[src/rtl/chacha_pkg.sv]
// chacha_pkg: shared ChaCha block constants, state-matrix type and serialiser FSM encoding.
// Latency: n/a (types and constants only).
// Backpressure: n/a.
package chacha_pkg;

    localparam int CHACHA_WORD_SIZE   = 32;
    localparam int CHACHA_NUM_WORDS   = 16;
    localparam int CHACHA_BLOCK_BYTES = 64;

    // One ChaCha20 output state, word 0 first.
    typedef logic [CHACHA_WORD_SIZE-1:0] chacha_matrix_t [0:CHACHA_NUM_WORDS-1];

    typedef enum logic {
        IDLE   = 1'b0,
        STREAM = 1'b1
    } ser_state_e;

endpackage

[src/rtl/chacha_byte_select.sv]
// chacha_byte_select: picks one output byte from a state matrix, little-endian within each word.
// Latency: purely combinational.
// Backpressure: none; the caller holds the index stable while stalled.
module chacha_byte_select #(
    parameter int WORD_SIZE = 32,
    parameter int DATA_SIZE = 8,
    parameter int NUM_WORDS = 16,
    parameter int IDX_W     = 6
)(
    input  logic [WORD_SIZE-1:0] i_matrix [0:NUM_WORDS-1],
    input  logic [IDX_W-1:0]     i_idx,
    output logic [DATA_SIZE-1:0] o_byte
);

    // Lanes per word must be a power of two so the index splits cleanly into word/lane fields.
    localparam int LANES  = WORD_SIZE / DATA_SIZE;
    localparam int LANE_W = $clog2(LANES);

    logic [IDX_W-LANE_W-1:0]           w_word;
    logic [LANE_W-1:0]                 w_lane;
    logic [LANES-1:0][DATA_SIZE-1:0]   w_lanes;

    assign w_word  = i_idx[IDX_W-1:LANE_W];
    assign w_lane  = i_idx[LANE_W-1:0];
    assign w_lanes = i_matrix[w_word];

    // Lane 0 is the least significant byte of the word, so it goes out first.
    always_comb begin
        o_byte = w_lanes[w_lane];
    end

endmodule

[src/rtl/chacha_block_serialiser.sv]
// chacha_block_serialiser: captures a 16x32 ChaCha state and streams it as 64 little-endian bytes.
// Latency: byte 0 valid the cycle after acceptance; one byte per cycle while data_ready is high.
// Backpressure: data_out/data_last held while stalled; CHACHA_SERIALISER_DOUBLE_BUF_EN adds a pending buffer for gapless blocks.
module chacha_block_serialiser
    import chacha_pkg::*;
#(
    parameter int WORD_SIZE = CHACHA_WORD_SIZE,
    parameter int DATA_SIZE = 8,
    parameter int NUM_WORDS = CHACHA_NUM_WORDS
)(
    input  logic                 clk,
    input  logic                 rst,
    input  logic [WORD_SIZE-1:0] matrix_in [0:NUM_WORDS-1],
    input  logic                 matrix_valid,
    output logic                 matrix_ready,
    output logic [DATA_SIZE-1:0] data_out,
    output logic                 data_valid,
    input  logic                 data_ready,
    output logic                 data_last,
    output logic [15:0]          block_count
);

    localparam int BLOCK_BYTES = NUM_WORDS * (WORD_SIZE / DATA_SIZE);
    localparam int IDX_W       = $clog2(BLOCK_BYTES);
    localparam logic [IDX_W-1:0] LAST_IDX   = IDX_W'(BLOCK_BYTES - 1);
    localparam logic [IDX_W-1:0] PENULT_IDX = IDX_W'(BLOCK_BYTES - 2);

    ser_state_e           r_state;
    logic [IDX_W-1:0]     r_byte_idx;
    logic [WORD_SIZE-1:0] r_active [0:NUM_WORDS-1];
    logic                 r_data_valid;
    logic                 r_data_last;
    logic [15:0]          r_block_count;

`ifdef CHACHA_SERIALISER_DOUBLE_BUF_EN
    logic [WORD_SIZE-1:0] r_pending [0:NUM_WORDS-1];
    logic                 r_pending_full;
`endif

    logic w_accept;
    logic w_xfer;

    // Ready depends only on registered state so data_ready never reaches matrix_ready.
`ifdef CHACHA_SERIALISER_DOUBLE_BUF_EN
    assign matrix_ready = !r_pending_full;
`else
    assign matrix_ready = (r_state == IDLE);
`endif

    assign w_accept    = matrix_valid && matrix_ready;
    assign w_xfer      = r_data_valid && data_ready;
    assign data_valid  = r_data_valid;
    assign data_last   = r_data_last;
    assign block_count = r_block_count;

    chacha_byte_select #(
        .WORD_SIZE (WORD_SIZE),
        .DATA_SIZE (DATA_SIZE),
        .NUM_WORDS (NUM_WORDS),
        .IDX_W     (IDX_W)
    ) u_byte_select (
        .i_matrix (r_active),
        .i_idx    (r_byte_idx),
        .o_byte   (data_out)
    );

    // Serialiser FSM: capture a matrix, walk the byte index on each transfer, count finished blocks.
    always_ff @(posedge clk or posedge rst) begin
        if (rst) begin
            r_state       <= IDLE;
            r_byte_idx    <= '0;
            r_data_valid  <= 1'b0;
            r_data_last   <= 1'b0;
            r_block_count <= '0;
            for (int i = 0; i < NUM_WORDS; i++) begin
                r_active[i] <= '0;
            end
`ifdef CHACHA_SERIALISER_DOUBLE_BUF_EN
            r_pending_full <= 1'b0;
            for (int i = 0; i < NUM_WORDS; i++) begin
                r_pending[i] <= '0;
            end
`endif
        end else begin
            case (r_state)
                IDLE: begin
`ifdef CHACHA_SERIALISER_DOUBLE_BUF_EN
                    // A matrix parked on the final-byte edge is promoted before new input is taken.
                    if (r_pending_full) begin
                        r_active       <= r_pending;
                        r_pending_full <= 1'b0;
                        r_state        <= STREAM;
                        r_byte_idx     <= '0;
                        r_data_valid   <= 1'b1;
                        r_data_last    <= 1'b0;
                    end else if (w_accept) begin
`else
                    if (w_accept) begin
`endif
                        r_active     <= matrix_in;
                        r_state      <= STREAM;
                        r_byte_idx   <= '0;
                        r_data_valid <= 1'b1;
                        r_data_last  <= 1'b0;
                    end
                end

                STREAM: begin
`ifdef CHACHA_SERIALISER_DOUBLE_BUF_EN
                    // Matrices arriving mid-block wait in the pending buffer.
                    if (w_accept) begin
                        r_pending      <= matrix_in;
                        r_pending_full <= 1'b1;
                    end
`endif
                    if (w_xfer) begin
                        if (r_byte_idx == LAST_IDX) begin
                            r_block_count <= r_block_count + 16'd1;
                            r_byte_idx    <= '0;
                            r_data_last   <= 1'b0;
`ifdef CHACHA_SERIALISER_DOUBLE_BUF_EN
                            if (r_pending_full) begin
                                r_active       <= r_pending;
                                r_pending_full <= 1'b0;
                            end else
`endif
                            begin
                                r_state      <= IDLE;
                                r_data_valid <= 1'b0;
                            end
                        end else begin
                            r_byte_idx  <= r_byte_idx + 1'b1;
                            r_data_last <= (r_byte_idx == PENULT_IDX);
                        end
                    end
                end

                default: begin
                    r_state      <= IDLE;
                    r_data_valid <= 1'b0;
                    r_data_last  <= 1'b0;
                end
            endcase
        end
    end

endmodule

[config.mk]
export PLATFORM = asap7
export DESIGN_NAME = chacha_block_serialiser
export DESIGN_NICKNAME = d
export VERILOG_FILES = /design/src/rtl/chacha_pkg.sv /design/src/rtl/chacha_byte_select.sv /design/src/rtl/chacha_block_serialiser.sv
export SDC_FILE = /design/constraint.sdc
export NUM_CORES = 1
export LEC_CHECK = 0
export ABC_AREA = 1
export BUFFER_PORTS_ARGS = -buffer_cell BUFx3_ASAP7_75t_R
export CAP_MARGIN = 25
export CORE_UTILIZATION = 58
export CORNER = TC
export CTS_CLUSTER_DIAMETER = 5
export DETAILED_ROUTE_END_ITERATION = 16
export PLACE_DENSITY = 0.83
export SYNTH_ARGS = -nofsm -noshare
export SYNTH_HDL_FRONTEND = slang
export SYNTH_SLANG_ARGS = --single-unit
[constraint.sdc]
# times in ps, capacitances in fF
create_clock -name clk -period 1750 [get_ports clk]
set_input_delay 175 -clock clk [delete_from_list [all_inputs] [get_ports clk]]
set_output_delay 175 -clock clk [all_outputs]
set_load 2 [all_outputs]
==> flow_results.org, run 1 <==
** Worst hold path
- The worst hold path belongs to the class reg -> reg.

** Yosys
- Most frequently used flop master after synthesis :: DFFASRHQNx1_ASAP7_75t_R
- Area fraction in compound gates after synthesis :: 0.270
- Area share of and/or/nand/nor cells after synthesis :: 0.183
- Sequential area share after synthesis :: 0.483
- Flop and latch count out of synthesis :: 537
- After synthesis, the largest family of logic cells by area is compound AO/OA/AOI/OAI gates.
- Of the total synthesized cell area, the portion taken by XOR and XNOR cells is 0.00495.
- Gate count of the mapped netlist :: 2896
- The synthesized netlist occupies a cell area of 422 µm².
- Averaged over all synthesized cells, the footprint is 0.146 µm².
- Of the total synthesized cell area, the portion taken by full adders, half adders and majority gates is 0.
- Async set or reset register ratio after synthesis :: 1.00
- Synth Warn # :: 1
- Number of distinct library cells after synthesis :: 30

** Floorplanning
- Horiz. Die Dim :: 29.0 µm
- The initial utilization of the core area, before any placement, comes to 0.587.
- Die extent in y :: 29.0 µm
- Core region area :: 719 µm²
- In this run the core area contains 99 standard-cell rows.
- The die covers 839 µm².
- For this design the top-level I/O count stands at 543.

** STA
- In the finished design, the share of the clock period the worst path needs comes to 0.535.
- The count of final hold-check violations is 0.
- Clock skew on the completed layout was measured at 13.6 ps.
- Subtracting the final worst setup slack from the clock period gives 936 ps.
- Sum of negative setup slack :: 0 ps
- In this run the tightest slew margin relative to its limit is -0.388.
- Static timing analysis puts the maximum clock frequency at 1.07 GHz.
- Final number of max-transition violations :: 368
- For the pin with the worst max-slew slack, the measured transition is 444 ps.
- Setup violations remaining at the end of the flow were counted as 0.
- Setup repair after global routing left no endpoint under its margin.

** Worst setup path
- Of all nets on the critical path, the largest fanout is 98.
- Worst setup SP type :: flop
- WP data required :: 1575 ps
- Worst stage delay on the critical path :: 82 ps
- The worst setup path is of the reg -> out kind.
- At the worst endpoint, the arrival time is 761 ps.
- Kind of end point of the critical path :: output port
- The worst register-to-register path has a setup slack of 1000 ps.
- Library cell contributing the largest single delay on the critical path :: DFFASRHQNx1_ASAP7_75t_R
- Cell type with the highest occurrence count on the critical path :: NOR2x1_ASAP7_75t_R
- Walking the worst path, the cells encountered are BUFx10 -> BUFx24 -> BUFx24 -> BUFx6f -> NOR2x1 -> OAI21x1 -> AOI21x1 -> NOR2x1 -> AOI21x1 -> NOR2x1 -> NAND2x1 -> BUFx3.

** Drt
- The routed design uses 5.16 mm of M3 wire.
- Count of nets left with antenna violations after detail routing :: 0
- M4 wire len :: 1.74 mm
- After detailed routing, the wire length on M2 is 3.40 mm.
- Average via count per standard cell :: 7.39
- In this run, the number of DRC markers left after iteration 0 of detailed routing was 959.
- Summed over all layers, the routed wires come to 10.9 mm.
- Dividing the detail-routed wire length by the instance count gives 2.60 µm.
- DRT Pass-1 Iters :: 4
- Total number of vias :: 31000
- In the routed design, unresolved DRC markers number 0.

** Global route
- The number of global-route vias before repair was 27400.
- For this run, the total global-route usage over all layers was measured as 0.154.
- Entering global routing, the biggest net connects 187 pins.
- First-pass GRT wire length :: 16.0 mm
- Total congestion overflow :: 0

** Run status
- The flow ran to the end, but the final reports show violations.
- Failing checks :: max-slew violations

** Flow run
- The tool flagged a number of max-cap violations equal to 0.

** Power
- Maximum vdd drop :: 2.50 mV
- Power density relative to cell area :: 4510 nW/µm²
- Leakage :: 349 nW
- In this run the power spent charging and discharging nets is 0.933 mW.
- Of the total power, registers draw 0.339.
- Of the total power, the clock network draws 0.243.
- Internal power :: 1.43 mW
- Share of total power consumed by net switching :: 0.395
- The share of total power dissipated in combinational logic is 0.418.

** Clock tree
- CTS max path bufs :: 3
- The clock drives 537 sinks.
- TritonCTS built the clock tree.
- Hold-fix buffers at CTS :: 0
- Root buffer cell :: BUFx8_ASAP7_75t_R
- Post-cts sizing count :: 0
- Clock-pin slew was measured on the worst setup and hold paths at 12 ps.
- Deepest level of the CTS H-tree :: 3
- Post-CTS Setup Bufs :: 0
- TritonCTS buffer count :: 83
- For the worst-skew pair, the clock arrives at the later sink with an insertion delay of 105 ps.

** Cells and area
- For this run, the post-layout net count is 4389.
- Area growth from synthesis to layout :: 24.3%
- The finished layout holds 4191 standard cells, fillers aside.
- The finished cells cover 524 µm².
- Of the cells placed in the final design, the portion with a size suffix greater than 1 is 0.201.
- Antenna cells :: 0
- Number of inserted filler cells in the final layout :: 3567

** Placement
- In this run the tool buffered the top-level ports with 542 buffer cells.
- Once placement finished, the instance area stood at 484 µm².
- # placed instances :: 4032
- Routability-driven placement congestion ratio :: 0.607
- After legalization and detailed placement, the total HPWL measured 7.83 mm.
-- synthesized netlist by cell type (2+ instances only) --
library cell	instances	area share
OA21x2_ASAP7_75t_R	3	0.00073
AO32x1_ASAP7_75t_R	2	0.00055
BUFx2_ASAP7_75t_R	149	0.026
BUFx6f_ASAP7_75t_R	16	0.0055
BUFx4f_ASAP7_75t_R	12	0.0033
NOR2x1_ASAP7_75t_R	697	0.14
BUFx3_ASAP7_75t_R	34	0.0071
INVx1_ASAP7_75t_R	127	0.013
AND2x2_ASAP7_75t_R	39	0.0081
INVx2_ASAP7_75t_R	3	0.00041
XOR2x2_ASAP7_75t_R	13	0.0049
BUFx5_ASAP7_75t_R	4	0.0011
OR3x1_ASAP7_75t_R	5	0.0010
NAND2x1_ASAP7_75t_R	123	0.026
AO21x1_ASAP7_75t_R	553	0.11
AND3x1_ASAP7_75t_R	7	0.0015
BUFx12f_ASAP7_75t_R	3	0.0019
NAND3x1_ASAP7_75t_R	2	0.00076
AOI21x1_ASAP7_75t_R	363	0.10
OAI21x1_ASAP7_75t_R	195	0.054
DFFASRHQNx1_ASAP7_75t_R	537	0.48
-- state kept, by name, summed over array words and instances, names as in the netlist --
| register | flops |
|---|---|
| r_state | 1 |
| data_last | 1 |
| r_active | 512 |
| block_count | 16 |
| data_valid | 1 |
| r_byte_idx | 6 |
-- cells in the final DEF (no fill, tap or decap), types with 6 or more instances in the layout --
cell type and count:
NOR2x1_ASAP7_75t_R 697, BUFx3_ASAP7_75t_R 563, AO21x1_ASAP7_75t_R 553, DFFASRHQNx1_ASAP7_75t_R 537
TIEHIx1_ASAP7_75t_R 537, AOI21x1_ASAP7_75t_R 363, OAI21x1_ASAP7_75t_R 195, INVx1_ASAP7_75t_R 125
NAND2x1_ASAP7_75t_R 123, BUFx16f_ASAP7_75t_R 75, AND2x2_ASAP7_75t_R 39, INVx3_ASAP7_75t_R 15
XOR2x2_ASAP7_75t_R 13, BUFx8_ASAP7_75t_R 13, INVx4_ASAP7_75t_R 12, BUFx10_ASAP7_75t_R 11
AND3x1_ASAP7_75t_R 7, INVx6_ASAP7_75t_R 7, INVx8_ASAP7_75t_R 6
-- worst paths after layout --
path / from / cells past startpoint / endpoint
setup / recovery: r_byte_idx[2]$_DFFE_PP0P_ / 12 / data_out[2]
hold / removal: block_count[14]$_DFFE_PP0P_ / 1 / block_count[14]$_DFFE_PP0P_
setup reg to reg: r_state$_DFF_PP0_ / 6 / r_active[193]$_DFFE_PP0P_
hold reg to reg: block_count[14]$_DFFE_PP0P_ / 1 / block_count[14]$_DFFE_PP0P_
max in group asynchronous: rst / 4 / r_active[102]$_DFFE_PP0P_
min in group asynchronous: rst / 2 / r_active[244]$_DFFE_PP0P_
-- through the flow --
step                worst slack (ps)  utilization  hold slack, ps  total power [mW]
floorplan                       74.1            -            58.8              1.63
global placement                 992        0.674            61.9              1.76
detailed placement               993        0.674            61.9              1.77
CTS                              879        0.727            61.7              2.35
global route                     817        0.729            64.4              2.43
finish                           814        0.729            61.8              2.36
-- per-layer routing --
metal,global-route usage,part of all wire,vias up
M1,-,-,11000
M2,0.363,0.31,16900
M3,0.297,0.47,2640
M4,0.0560,0.16,488
M5,0.0493,0.055,2
M6,0,0,0
M7,0,0,-
-- worst max-delay path: cells and delay by family, from the launching register on --
family | cells | cell delay [ps]
buf+inv | 5 | 190
compound gates | 3 | 69
simple gates | 4 | 126
flops | 1 | 82
-- power groups by stage --
stage	logic, mW	registers, mW	clock network (mW)
5_1_grt	1.03	0.810	0.590
4_1_cts	0.972	0.799	0.575
3_5_place_dp	0.968	0.804	0
2_1_floorplan	0.834	0.797	0
6_report	0.988	0.801	0.573
3_3_place_gp	0.959	0.803	0
-- logic make-up after synthesis --
logic type	Yosys count
xor+xnor	13
compound gates	1116
flops	537
other cells	1
buf+inv	352
simple gates	877
-- layout make-up --
type	instances	area, µm²	area share
Multi-Input combinational cell	2006	193	0.368
Tie cell	537	23.5	0.0448
Clock buffer	98	27.7	0.0529
Clock inverter	57	10.3	0.0197
Inverter	133	6.09	0.0116
Sequential cell	537	204	0.388
Timing Repair Buffer	575	52.5	0.100
Tap cell	248	7.23	0.0138
No activity file was read; power rests on OpenSTA's default activity.
==> inputs of run 2 (changes only) <==
--- a/config.mk
+++ b/config.mk
@@ -5,14 +5,14 @@
 export SDC_FILE = /design/constraint.sdc
 export NUM_CORES = 1
 export LEC_CHECK = 0
-export ABC_AREA = 1
+export ABC_AREA = 0
 export BUFFER_PORTS_ARGS = -buffer_cell BUFx3_ASAP7_75t_R
 export CAP_MARGIN = 25
-export CORE_UTILIZATION = 58
+export CORE_UTILIZATION = 52
 export CORNER = TC
 export CTS_CLUSTER_DIAMETER = 5
 export DETAILED_ROUTE_END_ITERATION = 16
-export PLACE_DENSITY = 0.83
+export PLACE_DENSITY = 0.79
 export SYNTH_ARGS = -nofsm -noshare
 export SYNTH_HDL_FRONTEND = slang
 export SYNTH_SLANG_ARGS = --single-unit
==> constraint.sdc (replaced) <==
# times in ps, capacitances in fF
create_clock -name clk -period 850 [get_ports clk]
set_input_delay 85 -clock clk [delete_from_list [all_inputs] [get_ports clk]]
set_output_delay 85 -clock clk [all_outputs]
set_load 2 [all_outputs]
==> run 2 against run 1 <==
  * The run still ends with max-slew violations unresolved
  * Sequential power grew 5.7%
  * Sequential cell count did not move
  * Clock skew is 1.7 ps lower
  * Critical path depth down 5
  * Global-route usage increased by 0.23 points
  * Power rose by 27%
  * Non-clock buffer count up 216
  * Worst hold slack worse by 59 ps
  * First-iteration DRC count fell by 5.0%
  * Sequential share of layout area is essentially flat
  * Design area shrank 0.10%
  * Wire length up 9.0%
==> flow_results.org, run 2 <==
** Cells and area
- The number of antenna repair diodes came to 0 (unchanged).
- Leaving out fill and tap cells, the most frequent cells in the layout are BUFx3_ASAP7_75t_R, OA21x2_ASAP7_75t_R, DFFASRHQNx1_ASAP7_75t_R, TIEHIx1_ASAP7_75t_R, NAND2x1_ASAP7_75t_R.
- The library cell used most frequently in the layout, excluding fill and tap cells, is BUFx3_ASAP7_75t_R.
- Flip-flop count of the largest register, all copies and words added :: 512 (unchanged)
- Relative to the synthesized area, the layout overhead comes to 30.5%.
- Fraction of layout cells with a size suffix above 1 :: 0.482 (+0.280)
- Register containing the most flip-flops in the final layout :: r_active
- Number of nets in the final layout :: 4417 (+0.64%)

** Yosys
- Flop and latch count out of synthesis :: 537 (unchanged)
- Leading area contributor after synthesis :: DFFASRHQNx1_ASAP7_75t_R
- By area, the combinational part of the netlist is dominated by compound AO/OA/AOI/OAI gates.
- Async set or reset register ratio after synthesis :: 1.00 (unchanged)
- The commonest cells after synthesis are OA21x2_ASAP7_75t_R, DFFASRHQNx1_ASAP7_75t_R, NAND2x1_ASAP7_75t_R.
- Sequential area share after synthesis :: 0.507 (+0.0245)
- Number of distinct library cells after synthesis :: 31 (+3.3%)
- Synth Warn # :: 1 (unchanged)
- Area share of the largest cell type after synthesis :: 0.507 (+0.0245)
- Post-Syn Area :: 401 µm² (-4.8%)
- The area fraction in and, or, nand and nor cells after synthesis was 0.195 (+0.0123).
- The area fraction in compound gates after synthesis was 0.239 (-0.0313).
- The post-synthesis share of cell area spent on xor and xnor gates came to 0.00487 (-0.0000758).
- Yosys instantiated no cell more often than OA21x2_ASAP7_75t_R.
- The synthesized-area fraction occupied by adder cells came to 0 (unchanged).
- Cells taking the most area after synthesis :: DFFASRHQNx1_ASAP7_75t_R, OA21x2_ASAP7_75t_R, NAND2x1_ASAP7_75t_R
- For this run, the leading register cell type out of synthesis is DFFASRHQNx1_ASAP7_75t_R.
- Mapped Avg Cell Area :: 0.149 µm² (+2.3%)
- Gate count of the mapped netlist :: 2693 (-7.0%)

** Clock tree
- Root buffer cell :: BUFx8_ASAP7_75t_R
- Post-cts sizing count :: 0 (unchanged)
- TritonCTS clock tree :: built
- TritonCTS buffer count :: 85 (+2.4%)
- The maximum level of the CTS H-tree was 3 (unchanged).
- Register clock-pin slew on the reported worst setup and hold paths :: 13 ps (about the same)
- Clock latency reported for the late side of the worst-skew pair :: 104 ps (-2 ps)
- CTS max path bufs :: 3 (unchanged)
- Hold-fix buffers at CTS :: 162 (+162)
- Post-CTS Setup Bufs :: 0 (unchanged)
- Count of clock tree sinks :: 537 (unchanged)

** Global route
- Largest net degree at the start of global routing :: 211 (+13%)
- The aggregate global-route resource usage is 0.156 (+0.00233).
- The total grt overflow is 0 (unchanged).
- The wire length of the first global-routing pass came to 16.9 mm (+5.6%).
- The number of global-route vias before repair came to 27500 (+0.40%).

** STA
- The worst slew margin relative to its limit came to -0.135 (+0.253).
- For this run, the top clock speed supported by timing is 1.41 GHz.
- Dividing the final minimum period by the clock period gives 0.835.
- The setup clock skew after layout was 11.9 ps (-1.69 ps).
- The number of setup violations in the final report is 0 (unchanged).
- Actual slew at the worst max-slew pin :: 363 ps (-81.0 ps)
- For the finished layout, the period the worst path requires is 710 ps.
- The count of final hold-check violations came to 0 (unchanged).
- The max-slew violation count is 70 (-81%).
- The summed negative setup slack over all endpoints was 0 ps (unchanged).
- Smallest hold slack :: 3.12 ps (-58.7 ps)
- Setup repair after global routing left no endpoint under its margin.

** Worst hold path
- For hold timing, the worst endpoint is r_active[250]$_DFFE_PP0P_.
- The worst hold path belongs to the class in -> reg.
- Startpoint of the lowest-slack hold path :: matrix_in[250]
- Worst hold path stage count :: 2 (+1)

** Drt
- Total number of vias :: 31600 (+2.2%)
- The post-route antenna net violation count is 0 (unchanged).
- The final wirelength was 11.9 mm (+9.0%).
- The post-detailed-route via-to-cell ratio came to 7.49 (+1.4%).
- The detailed router's first-iteration violation count came to 911 (-5.0%).
- The DRC violations left is 0 (unchanged).
- The first-pass iteration count of the detailed router came to 4 (unchanged).
- The average wire length per cell after detail routing was 2.81 µm (+8.1%).

** Run status
- The final reports fail on max-slew violations.
- The flow ran to the end, but the final reports show violations.

** Floorplanning
- Horiz. Die Dim :: 29.8 µm (+2.8%)
- Boundary Pins :: 543 (unchanged)
- Core region area :: 763 µm² (+6.1%)
- The initial core utilization came to 0.526 (-0.0606).
- Number of cell rows :: 102 (+3.0%)
- Die extent in y :: 29.8 µm (+2.8%)
- The full die area is 887 µm² (+5.7%).

** Power
- Share of total power consumed by net switching :: 0.335 (-0.0598)
- The largest voltage drop on the vdd net was 4.12 mV (+65%).
- The power density normalized to cell area is 5730 nW/µm² (+27%).
- Net switching power :: 1.01 mW (+7.7%)
- Combinational fraction of design power :: 0.321 (-0.097)
- The total internal power was 1.99 mW (+39%).
- The power share of the clock group was 0.396 (+0.153).
- The part of the total power dissipated in sequential elements is 0.283 (-0.056).
- Leakage :: 414 nW (+18%)

** Worst setup path
- Crit path max fanout :: 25 (-74%)
- The worst setup path is captured at an output port.
- Worst setup slack for register-to-register paths :: 338 ps (-662 ps)
- The startpoint identified for the worst register-to-register timing path is r_state$_DFF_PP0_.
- Data arrival time at the worst-slack endpoint :: 625 ps (-136 ps)
- Worst setup SP type :: flop
- WP data required :: 765 ps (-810 ps)
- Setup CP Type :: reg -> out
- The worst register-to-register path ends at r_active[374]$_DFFE_PP0P_.
- The worst reg-to-reg path cell count is 6 (unchanged).

** Placement
- The half-perimeter wire length of the detailed placement result was 8.56 mm (+9.4%).
- I/O Buffers :: 542 (unchanged)
- Routability-driven placement congestion ratio :: 0.653 (+7.6%)

** Flow run
- The max-cap check violation count was 0 (unchanged).
==> run 2: how the worst max path moves through the flow <==
stage	slack, ps	end	start
floorplan	22	block_count[0]$_DFFE_PP0P_	rst
global placement	244	data_out[2]	r_byte_idx[3]$_DFFE_PP0P_
detailed placement	240	data_out[2]	r_byte_idx[3]$_DFFE_PP0P_
CTS	127	data_out[2]	r_byte_idx[3]$_DFFE_PP0P_
global route	136	data_out[2]	r_byte_idx[5]$_DFFE_PP0P_
finish	140	data_out[2]	r_byte_idx[5]$_DFFE_PP0P_
==> run 2: layout make-up <==
| cell class | count | area, µm² |
|---|---|---|
| flip-flops and latches | 537 | 204 |
| multi-input cells | 1802 | 176 |
| repair buffers | 791 | 68.7 |
| inverters | 147 | 6.60 |
| fillers | 3666 | 239 |
| well taps | 256 | 7.46 |
| tie cells | 537 | 23.5 |
| clock inverters | 54 | 8.65 |
| clock buffers | 102 | 28.9 |
==> run 2: worst max-delay path: stages (launching register included) <==
cell and delay, ps:
DFFASRHQNx1_ASAP7_75t_R 127, INVx1_ASAP7_75t_R 128, AND2x2_ASAP7_75t_R 70, AO33x2_ASAP7_75t_R 45, OR4x1_ASAP7_75t_R 44, OA221x2_ASAP7_75t_R 35, AO221x1_ASAP7_75t_R 38, BUFx3_ASAP7_75t_R 25
==> run 2: kinds of logic (layout without fill, tap and decap cells) <==
logic type	after synthesis	count (layout)
buf+inv	353	1094
flops	537	537
compound gates	904	904
other cells	1	537
xor+xnor	12	12
simple gates	886	886
==> run 2: per-layer routing <==
layer  routed length, µm  vias to the layer above  global-route usage
M1                     -                    10900                   -
M2                  3460                    17200               0.336
M3                  5630                     2991               0.300
M4                  2030                      508              0.0754
M5                   720                       24              0.0639
M6                    23                        4            0.000695
M7                    14                        -             0.00169
==> run 2: power groups by stage <==
stage                     clock network [mW]  logic, mW  registers [mW]
after floorplan                            0      0.738           0.848
after global placement                     0      0.917           0.856
after detailed placement                   0      0.920           0.856
after CTS                               1.19      0.937           0.846
after global routing                    1.22      0.988           0.851
final                                   1.19      0.962           0.847
==> run 2: per-stage QoR <==
stage,instances,utilization,area (µm²),setup slack (ps),total power [mW]
final,4226,0.686,523,140,3.00
after global placement,3841,0.613,467,244,1.77
after CTS,4159,0.677,517,127,2.97
after detailed placement,3841,0.613,467,240,1.78
after floorplan,3229,-,425,21.6,1.59
after global routing,4226,0.686,523,136,3.06
==> inputs of run 3 (changes only) <==
==> constraint.sdc (replaced) <==
# times in ps, capacitances in fF
create_clock -name clk -period 575 [get_ports clk]
set_input_delay 57.5 -clock clk [delete_from_list [all_inputs] [get_ports clk]]
set_output_delay 57.5 -clock clk [all_outputs]
set_load 2 [all_outputs]
==> run 3 against run 2 <==
  * The run ends with negative setup slack unresolved
  * Register-to-register slack worse by 200 ps
  * Sequential cell count unchanged
  * Sequential share of layout area shrank 3.3 points
  * Non-clock buffer count rose by 703
==> flow_results.org, run 3 (same netlist as run 2, synthesis figures left out) <==
** Drt
- DRT Pass-1 Iters :: 5 (+1)
- The final wirelength came to 13.5 mm (+13%).
- The post-route antenna net violation count came to 0 (unchanged).
- DR iter-0 viols :: 969 (+6.4%)
- Number of remaining DRC errors :: 0 (unchanged)
- The post-detailed-route via-to-cell ratio is 7.29 (-2.6%).
- The total number of vias was 35900 (+13%).
- Routed wirelength normalized by instance count :: 2.74 µm (-2.7%)

** Power
- Total power :: 4.52 mW (+51%)
- Maximum vdd drop :: 5.96 mV (+45%)
- The power density normalized to cell area is 7900 nW/µm² (+38%).
- Leakage :: 459 nW (+11%)

** Cells and area
- Count of placed standard cells in the final layout, fillers left out :: 4920 (+16%)
- The top cell types in the final layout, fill and taps aside, are BUFx2_ASAP7_75t_R, BUFx3_ASAP7_75t_R, OA21x2_ASAP7_75t_R.
- The number of flip-flops in the largest register is 512 (unchanged).
- Fraction of layout cells with a size suffix above 1 :: 0.560 (+0.0777)
- The post-layout net count was 5117 (+16%).
- Area growth from synthesis to layout :: 42.4%
- Register containing the most flip-flops in the final layout :: r_active
- Antenna cells :: 0 (unchanged)
- Core utilization of the finished layout :: 0.749 (+0.0630)
- Most common library cell in the layout ignoring fill and taps :: BUFx2_ASAP7_75t_R

** Worst setup path
- The worst setup path is of the reg -> out kind.
- Crit path max fanout :: 77 (+210%)
- Data arrival time at the worst-slack endpoint :: 524 ps (-101 ps)
- The data required time of the critical path is 518 ps (-248 ps).
- Worst setup SP type :: flop
- Library cell contributing the largest single delay on the critical path :: DFFASRHQNx1_ASAP7_75t_R
- The critical path goes through BUFx3 -> BUFx6f -> OR2x2 -> OAI21x1 -> AO21x1 -> AO21x1 -> OA221x2 -> AO221x1 -> BUFx3.
- The delay of the slowest cell on the worst path came to 71 ps (-57 ps).
- STA classifies the critical path endpoint as an output port.

** Run status
- The final reports fail on negative setup slack.
- Run status :: finished with violations

** Global route
- The total grt overflow came to 0 (unchanged).
- The aggregate global-route resource usage came to 0.173 (+0.0170).
- First-pass GRT wire length :: 19.0 mm (+12%)
- The maximum number of pins on one net before global-route repair was 151 (-28%).
- The number of global-route vias before repair came to 31900 (+16%).

** Flow run
- Number of violations of the max-capacitance limit :: 0 (unchanged)

** Placement
- Post-detailed-placement half-perimeter wirelength :: 8.74 mm (+2.1%)
- Setup Slack @ Placement :: 92.0 ps (-148 ps)
- # placed instances :: 3858 (+0.44%)
- I/O Buffers :: 542 (unchanged)
- The final estimated routing congestion in global placement came to 0.647 (-0.95%).

** Clock tree
- The total clock buffers created by CTS was 82 (-3.5%).
- Root buffer cell :: BUFx8_ASAP7_75t_R
- The clock edge transition at the registers on the reported setup and hold paths was 11 ps (-2 ps).
- TritonCTS built the clock tree.
- The clock network latency to the later pin of the worst-skew pair is 101 ps (-3 ps).
- The maximum level of the CTS H-tree is 3 (unchanged).
- The maximum number of buffers from clock root to sink came to 3 (unchanged).
- Count of clock tree sinks :: 537 (unchanged)

** STA
- After layout, the minimum clock period comes to 581 ps.
- Actual slew at the worst max-slew pin :: 309 ps (-54.3 ps)
- Number of hold violations in the final report :: 0 (unchanged)
- The summed negative setup slack over all endpoints is -17.7 ps (-17.7 ps).
- The setup clock skew after layout came to 10.6 ps (-1.34 ps).
- Normalized max-slew margin :: 0.0352 (+0.170)
- Worst Slack Setup Final :: -6.45 ps (-147 ps)
- Final setup violation count :: 4 (+4)
- Portion of the clock cycle consumed by the worst path in the final layout :: 1.01
- Final number of max-transition violations :: 0 (-100%)
- Static timing analysis puts the maximum clock frequency at 1.72 GHz.

** Floorplanning
- The y dimension of the die came to 29.8 µm (unchanged).
- The initial core utilization is 0.526 (unchanged).
- The horizontal die dimension is 29.8 µm (unchanged).
- Boundary Pins :: 543 (unchanged)
- The count of standard-cell rows came to 102 (unchanged).
- The full die area came to 887 µm² (unchanged).
- Core region area :: 763 µm² (unchanged)

** Worst hold path
- In this run the worst hold path is classified as in -> async.
-- run 3: cell types whose count changed in the layout (fill, tap and decap cells not counted), moves of 3 or more --
cell	before	now
AND2x4_ASAP7_75t_R	0	5
INVx5_ASAP7_75t_R	6	10
CKINVDCx6p67_ASAP7_75t_R	3	0
INVx4_ASAP7_75t_R	10	13
BUFx24_ASAP7_75t_R	5	1
BUFx6f_ASAP7_75t_R	6	13
INVx3_ASAP7_75t_R	14	8
INVx6_ASAP7_75t_R	9	6
AND2x2_ASAP7_75t_R	121	116
INVx8_ASAP7_75t_R	4	1
BUFx3_ASAP7_75t_R	550	564
BUFx2_ASAP7_75t_R	227	915
-- run 3: metal layers --
metal,wire length [µm],up-vias,GRT usage
M1,-,12300,-
M4,2150,499,0.0701
M5,680,6,0.0568
M7,0,-,0
M6,2,2,0
M2,3700,19400,0.361
M3,6920,3607,0.365
-- run 3: layout make-up --
class	instances	area, µm²
well taps	256	7.46
clock buffers	106	29.5
clock inverters	41	5.02
fillers	3302	191
multi-input cells	1802	177
flip-flops and latches	537	204
inverters	147	6.68
tie cells	537	23.5
repair buffers	1494	119
-- run 3: final timing paths --
kind                                                  start  depth (start not counted)                     endpoint  slack [ps]
worst max-delay path              r_byte_idx[3]$_DFFE_PP0P_                          9                  data_out[2]          -6
worst min-delay path                                    rst                          4    r_active[331]$_DFFE_PP0P_           4
worst max register to register    r_byte_idx[2]$_DFFE_PP0P_                          7  block_count[15]$_DFFE_PP0P_         134
worst min register to register  block_count[11]$_DFFE_PP0P_                          1  block_count[11]$_DFFE_PP0P_          66
max in group asynchronous                               rst                          5    r_active[112]$_DFFE_PP0P_         365
min in group clk                                 data_ready                          3    r_byte_idx[1]$_DFFE_PP0P_           5
-- run 3: worst max-delay path, delay by kind of cell, from the launching register on --
family                 cells  cell delay, ps
flip-flops                 1              71
buffers and inverters      3              84
AND/OR/NAND/NOR            1              56
AO/OA/AOI/OAI              5             143
-- run 3: through the flow --
| stage | cell area, µm² | hold slack (ps) |
|---|---|---|
| 3_5_place_dp | 470 | 65.0 |
| 3_3_place_gp | 470 | 62.8 |
| 2_1_floorplan | 425 | 60.1 |
| 5_1_grt | 572 | 0.912 |
| 4_1_cts | 563 | -10.6 |
| 6_report | 572 | 3.60 |
-- run 3: timing repair --
item                       4_1_cts  5_1_grt
setup endpoints to repair        8        8
hold endpoints to repair       612      107
resized for setup                5        6
setup buffers                    3        3
pin swaps                        0        1
hold buffers                   802      107
-- run 3: power breakdown --
group | switching, mW | internal, mW
Clock | 0.606 | 1.11
Sequential | 0.0990 | 1.14
Combinational | 0.795 | 0.768
Total | 1.50 | 3.02
